===== src/rtl/sync_pulse_gen.sv =====
// Trigger-to-pulse generator: delayed, fixed-width registered level (e.g. HSYNC/VSYNC).
// Latency: busy_o rises one cycle after trig and pulse_o follows DELAY cycles later; no backpressure, and early triggers are flagged or restart the sequence.
module sync_pulse_gen #(
   parameter int CNT_W       = 10,
   parameter int DELAY       = 16,
   parameter int WIDTH       = 96,
   parameter bit ACTIVE_HIGH = 1'b0,
   parameter bit RETRIG      = 1'b0
) (
   input  logic clk,
   input  logic rst_n,
   input  logic en,
   input  logic trig,
   output logic pulse_o,
   output logic busy_o,
   output logic done_o,
   output logic overrun_o
);

   typedef enum logic [1:0] {S_IDLE, S_DELAY, S_ACTIVE} state_t;

   localparam logic [CNT_W-1:0] DLY_LD   = CNT_W'((DELAY > 0) ? DELAY - 1 : 0);
   localparam logic [CNT_W-1:0] WID_LD   = CNT_W'((WIDTH > 0) ? WIDTH - 1 : 0);
   localparam logic             PULSE_ON = ACTIVE_HIGH;

   state_t           state, state_nx;
   logic [CNT_W-1:0] count, count_nx;
   logic             busy, done_nx, ovr_nx;

   always_comb begin
      state_nx = state;
      count_nx = count;
      done_nx  = 1'b0;
      ovr_nx   = 1'b0;
      busy     = (state != S_IDLE);
      if (!en) begin
         state_nx = S_IDLE;
         count_nx = '0;
      end else if (trig && (!busy || RETRIG)) begin
         // Fresh start from IDLE, or a restart when retriggering is allowed.
         ovr_nx = busy;
         if (DELAY > 0) begin
            state_nx = S_DELAY;
            count_nx = DLY_LD;
         end else begin
            state_nx = S_ACTIVE;
            count_nx = WID_LD;
         end
      end else begin
         ovr_nx = trig && busy;
         case (state)
            S_DELAY: begin
               if (count == '0) begin
                  state_nx = S_ACTIVE;
                  count_nx = WID_LD;
               end else begin
                  count_nx = count - 1'b1;
               end
            end
            S_ACTIVE: begin
               if (count == '0) begin
                  state_nx = S_IDLE;
                  done_nx  = 1'b1;
               end else begin
                  count_nx = count - 1'b1;
               end
            end
            default: ;
         endcase
      end
   end

   // Outputs are flops loaded from the next state so the pad sees no glitches.
   always_ff @(posedge clk or negedge rst_n) begin
      if (!rst_n) begin
         state     <= S_IDLE;
         count     <= '0;
         pulse_o   <= ~PULSE_ON;
         busy_o    <= 1'b0;
         done_o    <= 1'b0;
         overrun_o <= 1'b0;
      end else begin
         state     <= state_nx;
         count     <= count_nx;
         pulse_o   <= (state_nx == S_ACTIVE) ? PULSE_ON : ~PULSE_ON;
         busy_o    <= (state_nx != S_IDLE);
         done_o    <= done_nx;
         overrun_o <= ovr_nx;
      end
   end

endmodule


===== config.mk =====
export PLATFORM = ihp-sg13g2
export DESIGN_NAME = sync_pulse_gen
export DESIGN_NICKNAME = d
export VERILOG_FILES = /design/src/rtl/sync_pulse_gen.sv
export SDC_FILE = /design/constraint.sdc
export NUM_CORES = 1
export LEC_CHECK = 0
export ABC_AREA = 1
export BUFFER_PORTS_ARGS = -buffer_cell sg13g2_buf_2
export CELL_PAD_IN_SITES_DETAIL_PLACEMENT = 1
export CELL_PAD_IN_SITES_GLOBAL_PLACEMENT = 1
export CORE_AREA = 17 17 80 83
export DETAILED_ROUTE_END_ITERATION = 10
export DIE_AREA = 0 0 97 100
export GPL_ROUTABILITY_DRIVEN = 0
export PLACE_DENSITY_LB_ADDON = 0.1
export SKIP_LAST_GASP = 1
export SLEW_MARGIN = 20
export SYNTH_ARGS = -nofsm -noshare
export SYNTH_HDL_FRONTEND = slang
export SYNTH_SLANG_ARGS = --single-unit

===== constraint.sdc =====
create_clock -name clk -period 1.3 [get_ports clk]
set_input_delay 0.26 -clock clk [delete_from_list [all_inputs] [get_ports clk]]
set_output_delay 0.26 -clock clk [all_outputs]
set_load 0.01 [all_outputs]

======== Word-level counts from Yosys, hierarchy flattened ========
Index checks and enable logic that the tools add are counted.
cells by class
  equal/unequal tests ..................... 5
  multiplexer cells ....................... 17
  add/sub/neg operators ................... 1
  reduce and logical (&&, ||, !) cells .... 7
operators with widths
  kind                   number
  $mux 10                4
  $pmux 10 s2            1
  $logic_not 10->1       1
  $sub 10x1->10 const B  1
  $mux 2                 4
  $mux 1                 7
  $eq 2x2->1 const B     2
  $ne 4x1->1 const B     1
  $ne 4x4->1 const B     1
  $pmux 2 s2             1
  $reduce_bool 2->1      2
  $eq 2x1->1 const B     1
  $logic_and 1x1->1      2
  $reduce_and 2->1       1
  $logic_not 1->1        1
word-level totals
  output and inout port bits .............. 4
  bits of input ports ..................... 4
  bits in registers ....................... 16
  logic and storage cells ................. 36

======== Depth between registers and ports, before layout ========
Gate-level depths: netlist of the first run.
  depth after elaboration ................. 7
  depth in mapped cells ................... 9
  mapped depth without buffers ............ 9

======== Worst setup path after synthesis of the first run ========
No wires, ideal clock.
  kind .................................... flip-flop to flip-flop
  start ................................... register count[0]
  end ..................................... register count[0]
  setup time .............................. 0.126 ns
  period minus slack after synthesis ...... 1.250 ns
  slack ................................... 0.050 ns
  stages on the path, launching flop included .. 9
  arrival time ............................ 1.124 ns
  data required time ...................... 1.174 ns
  cell sequence ........................... dfrbpq_1 nor2_2 nand4_1 nor4_2 nand3_1 nand2_1 nand2_2 buf_8 o21ai_1
between the ends
  cells in the longest elaborated chain, start to end .. 5
  elaborated cells on any way between the ends .. 9
  classes of those cells .................. add/sub (1); eq/ne (1); mux (5); reduce/logical (2)
ends and longest elaborated chain
  element                                                   RTL line  source
  start: declaration                                        27        logic [CNT_W-1:0] count, count_nx;
  start signal: assignment                                  84        count <= count_nx;
  $sub 10x1->10 / $logic_not 10->1 (equally long branches)  n/a
  $mux 10, on equally long branches                         61, 53
  $pmux 10 s2                                               51        case (state)
  $mux 10                                                   39        end else if (trig && (!busy || RETRIG)) begin
  $mux 10                                                   36        if (!en) begin
Parallel ways exist; a longest one is shown, timed or not. The select of a mux whose other input is x is not followed.
A chain may end at the register's enable or synchronous reset.

======== Final worst setup path of the first run ========
  start ................................... register count[0]
  end ..................................... register pulse_o
between the ends
  cells in the longest elaborated chain, start to end .. 7
  elaborated cells on any way between the ends .. 8
  classes of those cells .................. eq/ne (1); mux (6); reduce/logical (1)
ends and longest elaborated chain
  element                           RTL line  source
  $logic_not 10->1 *                53, 61
  $mux 2, on equally long branches  61, 53
  $pmux 2 s2 *                      51
  $mux 2 *                          39
  $mux 2 *                          36
  $eq 2x2->1 *                      85        pulse_o <= (state_nx == S_ACTIVE) ? PULSE_ON : ~PULSE_ON;
  $mux 1 *                          85
  end signal: assignment            78        pulse_o <= ~PULSE_ON;
  end signal: assignment            85
  end: declaration                  14        output logic pulse_o,
Mark *: on every way between the ends. The rest lies on a longest branch, timed or not.

==> results of run 1 <==
==> synthesized netlist by cell type <==
cell,number
nor3_1,1
dfrbpq_1,16
nor4_2,1
nor4_1,1
nor2_1,11
nand3_1,2
nand3b_1,1
nand2_2,1
nand4_1,2
nand2b_1,2
xor2_1,1
nand2_1,29
o21ai_1,8
a21oi_1,8
inv_1,20
nor2_2,1
xnor2_1,2
buf_8,1
inv_2,1
==> layer usage <==
metal	global-route usage (%)	part of all wire (%)	vias to the layer above
Metal4	0	0.71	0
Metal3	6.30	39	7
Metal5	0	0	-
Metal2	11.3	60	333
Metal1	-	-	409
==> worst max path at each step <==
stage                                 to
floorplan           count[0]$_DFFE_PN0P_
global placement    count[2]$_DFFE_PN0P_
detailed placement  count[2]$_DFFE_PN0P_
CTS                 count[1]$_DFFE_PN0P_
global route        count[5]$_DFFE_PN0P_
finish                 pulse_o$_DFF_PN1_
==> sequential cells by signal, indices dropped and copies added, names as in the netlist <==
register and count:
pulse_o 1, overrun_o 1, busy_o 1, state 2, count 10, done_o 1
==> tightest hold or removal path, cell delays in order <==
cell    delay (ns)
buf_2         0.06
inv_1         0.03
nor3_1        0.03
==> power breakdown <==
part | switching, mW | internal [mW]
clock | 0.106 | 0.0761
sequential | 0.0714 | 0.890
combinational | 0.378 | 0.301
==> layout make-up <==
class / instances / area (µm²) / area share [%]
Sequential cell: 16 / 791 / 44.0
Multi-Input combinational cell: 71 / 628 / 34.9
Timing Repair Buffer: 25 / 216 / 12.0
Inverter: 21 / 118 / 6.56
Clock buffer: 5 / 45.4 / 2.52
==> logic make-up (layout without fill, tap and decap cells) <==
logic type                Yosys count  after routing
xor gates and xnor gates            3              3
buffers and inverters              22             51
DFF                                16             16
AOI/OAI and AO/OA                  16             16
and+or+nand+nor                    52             52
==> stage by stage <==
stage               worst slack, ns  cell area (µm²)  TNS (ns)
floorplan                    0.0497             1540         0
global placement              0.150             1640         0
detailed placement           0.0755             1640         0
CTS                          0.0459             1690         0
global route                -0.0878             1800    -0.707
finish                       0.0512             1800         0
==> repair_timing <==
item / 4_1_cts / 5_1_grt
gates resized for setup: 0 / 14
setup buffers: 0 / 9
endpoints found under the setup margin: 0 / 12
==> impl_results.md, run 1 <==
* Status: finished clean
* Pins over their fanout limit at 0
* Crit path depth at 8
* Largest net degree at the start of global routing at 9
* Crit-path max cell delay at about 0.21 ns
* Post-synth net total at 113
* Mapped Area at 1540 µm²
* Most frequent cells in the layout: 25 x nand2_1, 19 x inv_1, 15 x buf_2
* Post-Synthesis Cells at roughly 110
* Startpoint Class: flip-flop
* Initial antenna violation count at 0
* Final Util at 47.6%
* # IOs at 8
* Die area at 9700 µm²
* Number of distinct library cells after synthesis at 19
* Hold Buf Count CTS at 0
* Drt via density at ~5.4
* Reg clk slew, reported paths at 0.05 ns
* Max-cap violations at 0
* Flop-to-flop setup slack at 0.05 ns
* Synthesis-to-finish area growth at 17.0%
* Vias post-DR at 749
* Slowest-stage cell, CP: dfrbpq_2
* Peak VDD IR at 6540 µV
* Max Fanout on Critical Path at 4
* FF+latch count, synth at 16
* Critical Path Source: count[0]$_DFFE_PN0P_
* CTS root buffer: buf_2
* Initial Utilization at approximately 41%
* Yosys top cell area share at between 50 and 60%
* Post-route ant nets at 0
* Post-synthesis xor/xnor area fraction at roughly 2.8%
* Synth top area cells: dfrbpq_1 51%, nand2_1 14%, inv_1 7.1%
* Routed length on Metal3 at between 1 and 1.5 mm
* Final Power at 1.82 mW
* Placed insts at 124
* Setup-failing EPs final at 0
* Die W at about 97 µm
* Main combinational cell family by area after synthesis: simple AND/OR/NAND/NOR gates
* Rel. slew slack at about nine tenths
* Nets@finish at 144
* RR Startpoint: count[0]$_DFFE_PN0P_
* Simple-Gate Fraction of Synth Area at between 20 and 30%
* Max Fclk at 801 MHz
* Worst Hold Path EP: overrun_o$_DFF_PN0_
* Pwr dens at 1010 nW/µm²
* Post-synthesis compound-gate area fraction at 9.45%
* Final Cycle Share at 96.1%
* CP Capture Type: flip-flop
* Setup CP Type: flip-flop to flip-flop
* Critical path data arrival time at 1.30 ns
* CTS tree: done
* Setup Skew at roughly 0.0066 ns
* Hold Vio Cnt, Final at 0
* Worst hold start: trig
* TAP cells at 0
* Port Buffers at 7
* Worst slew pin tran at 0.233 ns
* Detailed Route Iter0 Violations at 40
* Chip Height at 100 µm
* Pleak at between 100 and 150 nW
* Latest clock arrival within the worst-skew pair at 0.18 ns
* Metal2 Wirelength at 1.60 mm
* Most common cell after layout, fill and taps aside: nand2_1
* CORE AREA at roughly 3800 µm²
* Mux share of post-synthesis cell area at 0%
* Mapped Avg Cell Area at 14.1 µm²
* Slew Viols, Final at 0
* Row count at 16
* Hold WC Path Type: primary input to flip-flop
* Reg-to-Reg End: pulse_o$_DFF_PN1_
* R2R cell count at 8
* Sequential area share after synthesis at 51.0%
* Clock buffer depth at 2
* WHS Path Cells at 3
* Cell taking the most area after synthesis: dfrbpq_1
* TritonRoute pass-1 iters at 2
* Final Instance Count excl. Fillers at about 140
* Min cycle time layout at 1.25 ns
* Final HPWL DP at 1.96 mm
* Clock Sinks at 16
* Vias in the first global route at 801
* WL/cell at between 15 and 20 µm
* Req. time, crit path at 1.35 ns
* Unrepaired setup endpoints after global routing: yes
* ANT cells at 0
* CP Buf/Inv Count at 1
* Fill count at 279
* H-tree levels at 2
* DR WL Metal4 at 19 µm
* CP top delay family: simple AND/OR/NAND/NOR gates
* Fraction of layout cells with a size suffix above 1 at 21.0%
* CTS Buf Count at 5
* First-pass GRT wire length at 4.33 mm
* Hold_ws at 0.242 ns
* Total Routing Usage GR at approximately 4.2%
* Total Routed Length at 2.67 mm
* Worst-path cell chain: nor2_2, nand4_1, nor4_2, nand3_1, buf_2, nand2_2, nand3b_1, nor2_1
* Ys Warns at 1
* DRC at 0
* Total grt overflow at 0
(Power assumes the default switching activity.)
==> run 2: changes to the inputs <==
Settings changed: PLACE_DENSITY set to 0.86, PLACE_DENSITY_LB_ADDON 0.1 to not set, RECOVER_POWER set to 25.
==> impl_results.md, run 2 (synthesis results as in run 1) <==
* Status: finished clean
* Clock buffer depth at 2
* CTS root buffer: buf_2
* Final Cycle Share at 99.5%
* Largest net degree at the start of global routing at 9
* Rel. slew slack at 91.4%
* Reg clk slew, reported paths at 0.05 ns
* Max-cap violations at 0
* Hold Vio Cnt, Final at 0
* Req. time, crit path at 1.36 ns
* Synthesis-to-finish area growth at 15.9%
* Die W at 97 µm
* Setup Skew at 0.00865 ns
* Setup TNS Final at 0 ns
* CORE AREA at 3770 µm²
* Total grt overflow at 0
* Initial Utilization at about 41%
* Worst slew pin tran at 0.217 ns
* Drt via density at 5.29
* Total Routed Length at 2.84 mm
* Max Fanout on Critical Path at 3
* Port Buffers at 7
* Fill count at about 280
* CTS tree: done
* Most common cell after layout, fill and taps aside: nand2_1
* TritonRoute pass-1 iters at 3
* Int Pwr at 1.26 mW
* Crit-path max cell delay at 0.20 ns
* Max Fclk at 773 MHz
* H-tree levels at 2
* Largest reg by FF count: count
* Unrepaired setup endpoints after global routing: yes
* Fraction of layout cells with a size suffix above 1 at 16.9%
* Worst Hold Path EP: overrun_o$_DFF_PN0_
* Pwr dens at 1020 nW/µm²
* Row count at 16
* Chip Height at approximately 100 µm
* Vias post-DR at 720
* Total Routing Usage GR at 4.40%
* Latest clock arrival within the worst-skew pair at about 0.18 ns
* Final Power at 1.82 mW
* # IOs at 8
* Sequential share of power at between 50% and 60%
* Clock Sinks at 16
* Number of flip-flops under the largest register name at 10
* Multi-input gate area at 617 µm²
* Critical path data arrival time at approximately 1.4 ns
* Slew Viols, Final at 0
* Setup-failing EPs final at 0
* DRC at 0
* Regs by FF count: count (10), state (2)
* Hold Buf Count CTS at 0
* R2R cell count at 9
* Comb pwr share at 37.2%
* Switching part of the total power at between 30% and 40%
* Post-route ant nets at 0
* Hold_ws at approximately 0.24 ns
* ANT cells at 0
* Hold WC Path Type: primary input to flip-flop
* Switching power at 561 µW
* Reg-to-Reg End: busy_o$_DFF_PN0_
* TAP cells at 0
* Clock Power Share at 10.0%
* Pins over their fanout limit at 0
* Slowest-stage cell, CP: dfrbpq_2
* Startpoint Class: flip-flop
* CTS Buf Count at 5
* Most frequent cells in the layout: 28 x nand2_1, 20 x inv_1, 14 x buf_1
* WHS Path Cells at 3
* Worst hold start: trig
* Pleak at 117 nW
* Nets@finish at 142
* RR Startpoint: count[1]$_DFFE_PN0P_
* Final Util at between 40% and 50%
* Die area at 9700 µm²
* Reg area at 791 µm²
* Setup CP Type: flip-flop to flip-flop
* Peak VDD IR at 8710 µV
* WL/cell at 20.9 µm
* First-pass GRT wire length at 4.39 mm
* Detailed Route Iter0 Violations at 46
* Worst-path cell chain: nor2_2, nand4_1, nor4_2, nand3_1, buf_2, buf_1, nor2_1, nand3b_1, nand2_1
* Min cycle time layout at 1.29 ns
* Flop-to-flop setup slack at 0.006 ns
* Initial antenna violation count at 0
* CP Capture Type: flip-flop
* Final HPWL DP at 2.07 mm
* Vias in the first global route at 773
## run 2: changes by cell type in the layout (fill, tap and decap cells not counted)
cell     delta
buf_2       -3
buf_8       +1
inv_1       +1
inv_2       -1
nand2_1     +3
nand2_2     -3
## run 2: worst max path at each step
stage	depth (start not counted)	from	slack, ns	end
global route	8	count[1]$_DFFE_PN0P_	-0.08	count[9]$_DFFE_PN0P_
floorplan	8	count[0]$_DFFE_PN0P_	0.05	count[0]$_DFFE_PN0P_
global placement	9	count[0]$_DFFE_PN0P_	0.17	count[5]$_DFFE_PN0P_
detailed placement	8	count[0]$_DFFE_PN0P_	0.08	count[3]$_DFFE_PN0P_
finish	9	count[1]$_DFFE_PN0P_	0.006	busy_o$_DFF_PN0_
CTS	8	count[0]$_DFFE_PN0P_	0.04	count[0]$_DFFE_PN0P_
## run 2: layer usage
layer,global-route usage (%),wire length (µm),up-vias
Metal4,0,11,0
Metal1,-,-,405
Metal2,12.0,1780,313
Metal5,0,0,-
Metal3,6.42,1050,2
## run 2: critical path: cells and delay by family, from the launching register on
kind	cells	cell delay, ns
buf+inv	2	0.20
flops	1	0.20
simple gates	7	0.77
## run 2: cell type report
cell class / count / area share (%)
Multi-Input combinational cell: 71 / 34.6
Inverter: 21 / 6.52
Clock buffer: 5 / 2.55
Sequential cell: 16 / 44.4
Timing Repair Buffer: 23 / 11.9
## run 2: repair_timing
| item | 4_1_cts | 5_1_grt |
|---|---|---|
| setup buffers | 0 | 7 |
| gates resized for setup | 0 | 10 |
| setup endpoints to repair | 0 | 11 |
## run 2: power by group through the flow
stage          combinational (mW)  clock, mW  sequential (mW)
3_5_place_dp                0.566          0            0.968
4_1_cts                     0.581      0.188            0.957
3_3_place_gp                0.540          0            0.962
2_1_floorplan               0.419          0            0.951
5_1_grt                     0.761      0.209            0.974
6_report                    0.679      0.183            0.962
## run 2: per-stage QoR
| stage | instance area [µm²] | worst slack, ns | std cells |
|---|---|---|---|
| floorplan | 1540 | 0.0497 | 109 |
| global placement | 1640 | 0.172 | 124 |
| detailed placement | 1640 | 0.0753 | 124 |
| CTS | 1690 | 0.0433 | 129 |
| global route | 1780 | -0.0842 | 136 |
| finish | 1780 | 0.00628 | 136 |
==> run 3: changes to the inputs <==
Settings changed: CORE_AREA 17 17 80 83 to not set, CORE_MARGIN set to 17, CORE_UTILIZATION set to 35, CTS_BUF_LIST set to sg13g2_buf_8 sg13g2_buf_16, DIE_AREA 0 0 97 100 to not set, PLACE_DENSITY 0.86 to 0.79.
==> impl_results.md, run 3 (synthesis results as in run 1) <==
* Status: finished clean
* WL/cell at approximately 22 µm
* Detailed Route Iter0 Violations at between 40 and 50
* Unrepaired setup endpoints after global routing: yes
* Setup Skew at just under 0.0009 ns
* H-tree levels at 2
* Max-cap violations at 0
* Latest clock arrival within the worst-skew pair at 0.14 ns
* Worst hold start: trig
* Setup ws final at 0.0781 ns
* Vias post-DR at 789
* Drt via density at 5.72
* Pre-CTS WS at 0.00698 ns
* Hold Buf Count CTS at 0
* Fill count at around 320
* WHS Path Cells at 3
* Placed insts at 124
* Clock Power Share at between 10% and 20%
* Sequential share of power at between 40% and 50%
* Initial Utilization at 36.4%
* Routed length on Metal3 at between 1 and 1.5 mm
* Max Fanout on Critical Path at 7
* CP Capture Type: flip-flop
* Hold WC Path Type: primary input to flip-flop
* Synthesis-to-finish area growth at 22.3%
* Worst slew pin tran at 0.244 ns
* Reg-to-Reg End: count[3]$_DFFE_PN0P_
* Setup TNS Final at 0 ns
* Largest net degree at the start of global routing at 9
* DR WL Metal4 at 47 µm
* DRC at 0
* TritonRoute pass-1 iters at 4
* Reg clk slew, reported paths at 0.02 ns
* Pleak at about 140 nW
* Switching part of the total power at approximately 29%
* Final HPWL DP at 2.18 mm
* Max Fclk at between 800 and 900 MHz
* Final Instance Count excl. Fillers at between 100 and 150
* Number of flip-flops under the largest register name at 10
* Startpoint Class: flip-flop
* Flop-to-flop setup slack at 0.08 ns
* Peak VDD IR at roughly 11000 µV
* Row count at 17
* Chip Height at 100 µm
* Total Routed Length at around 3.0 mm
* Die W at 100 µm
* Final Power at 2.09 mW
* Pins over their fanout limit at 0
* Setup-failing EPs final at 0
* Total Routing Usage GR at about 4.6%
* RR Startpoint: count[1]$_DFFE_PN0P_
* Metal2 Wirelength at 1.82 mm
* Placed cell area at 1650 µm²
* Initial antenna violation count at 0
* CORE AREA at around 4200 µm²
* TAP cells at 0
* Port Buffers at 7
* Comb pwr share at 34.2%
* CTS Buf Count at 5
* Regs by FF count: count (10), state (2)
* Clock buffer depth at 2
* Most frequent cells in the layout: 23 x nand2_1, 19 x inv_1, 14 x dfrbpq_1, 14 x buf_1, 11 x nor2_1
* Switching power at 616 µW
* Final instance area at 1880 µm²
* Critical path data arrival time at 1.23 ns
* R2R cell count at 8
* Hold Vio Cnt, Final at 0
* Largest reg by FF count: count
* Pwr dens at 1110 nW/µm²
* CTS tree: done
* Nets@finish at 144
* Vias in the first global route at ~790
* Int Pwr at roughly 1.5 mW
* ANT cells at 0
* Most common cell after layout, fill and taps aside: nand2_1
* Final Cycle Share at 94.0%
* Total grt overflow at 0
* Post-route ant nets at 0
* Req. time, crit path at 1.31 ns
* Fraction of layout cells with a size suffix above 1 at around a fifth
* Rel. slew slack at 90.3%
* CTS root buffer: buf_8
* # IOs at 8
* Worst Hold Path EP: overrun_o$_DFF_PN0_
* Die area at 10100 µm²
* First-pass GRT wire length at ~4.8 mm
* Setup CP Type: flip-flop to flip-flop
* Clock Sinks at 16
* Min cycle time layout at 1.22 ns
* Slew Viols, Final at 0
-- run 3: cell count changes in the layout (fill, tap and decap cells not counted), moves of 2 or more --
| cell | change |
|---|---|
| nand2_1 | -5 |
| buf_8 | +4 |
| buf_2 | -3 |
| dfrbpq_1 | +2 |
| dfrbpq_2 | -2 |
| nand2_2 | +5 |
-- run 3: power groups by stage --
| stage | sequential, mW | combinational (mW) | clock (mW) |
|---|---|---|---|
| 2_1_floorplan | 0.951 | 0.419 | 0 |
| 3_3_place_gp | 0.962 | 0.545 | 0 |
| 3_5_place_dp | 0.966 | 0.588 | 0 |
| 4_1_cts | 0.964 | 0.624 | 0.422 |
| 5_1_grt | 0.979 | 0.816 | 0.447 |
| 6_report | 0.962 | 0.717 | 0.415 |
-- run 3: area by class of cell --
cell class | count | area [µm²] | area share, %
clock buffers | 5 | 118 | 6.27
inverters | 21 | 118 | 6.27
repair buffers | 25 | 221 | 11.8
flip-flops and latches | 16 | 787 | 41.9
multi-input cells | 71 | 635 | 33.8
-- run 3: through the flow --
step	utilization [%]	hold WS, ns
2_1_floorplan	-	0.273
3_5_place_dp	39.0	0.306
3_3_place_gp	39.0	0.301
6_report	44.5	0.288
4_1_cts	42.5	0.285
5_1_grt	44.5	0.289
-- run 3: worst max-delay path: stages (launching register included) --
cell	delay, ns
dfrbpq_2	0.19
nor2_2	0.07
nand4_1	0.17
nor4_2	0.15
nand3_1	0.14
nand2_1	0.07
nand2_2	0.10
buf_4	0.12
o21ai_1	0.08
-- run 3: worst max path at each step --
stage,from,to,slack [ns]
finish,count[1]$_DFFE_PN0P_,count[3]$_DFFE_PN0P_,0.08
global route,count[1]$_DFFE_PN0P_,count[2]$_DFFE_PN0P_,-0.06
CTS,count[1]$_DFFE_PN0P_,count[7]$_DFFE_PN0P_,0.01
detailed placement,count[0]$_DFFE_PN0P_,count[7]$_DFFE_PN0P_,0.007
global placement,count[0]$_DFFE_PN0P_,count[7]$_DFFE_PN0P_,0.18
floorplan,count[0]$_DFFE_PN0P_,count[0]$_DFFE_PN0P_,0.05
-- run 3: metal layers --
layer	up-vias	GRT usage, %	share of wire (%)
Metal5	-	0	0
Metal4	0	0	1.6
Metal3	8	6.56	38
Metal2	367	12.5	61
Metal1	414	-	-
-- run 3: what timing repair did --
item,4_1_cts,5_1_grt
hold endpoints to repair,0,0
resized for setup,3,11
setup endpoints to repair,2,14
pin swaps,2,7
setup buffers,3,6
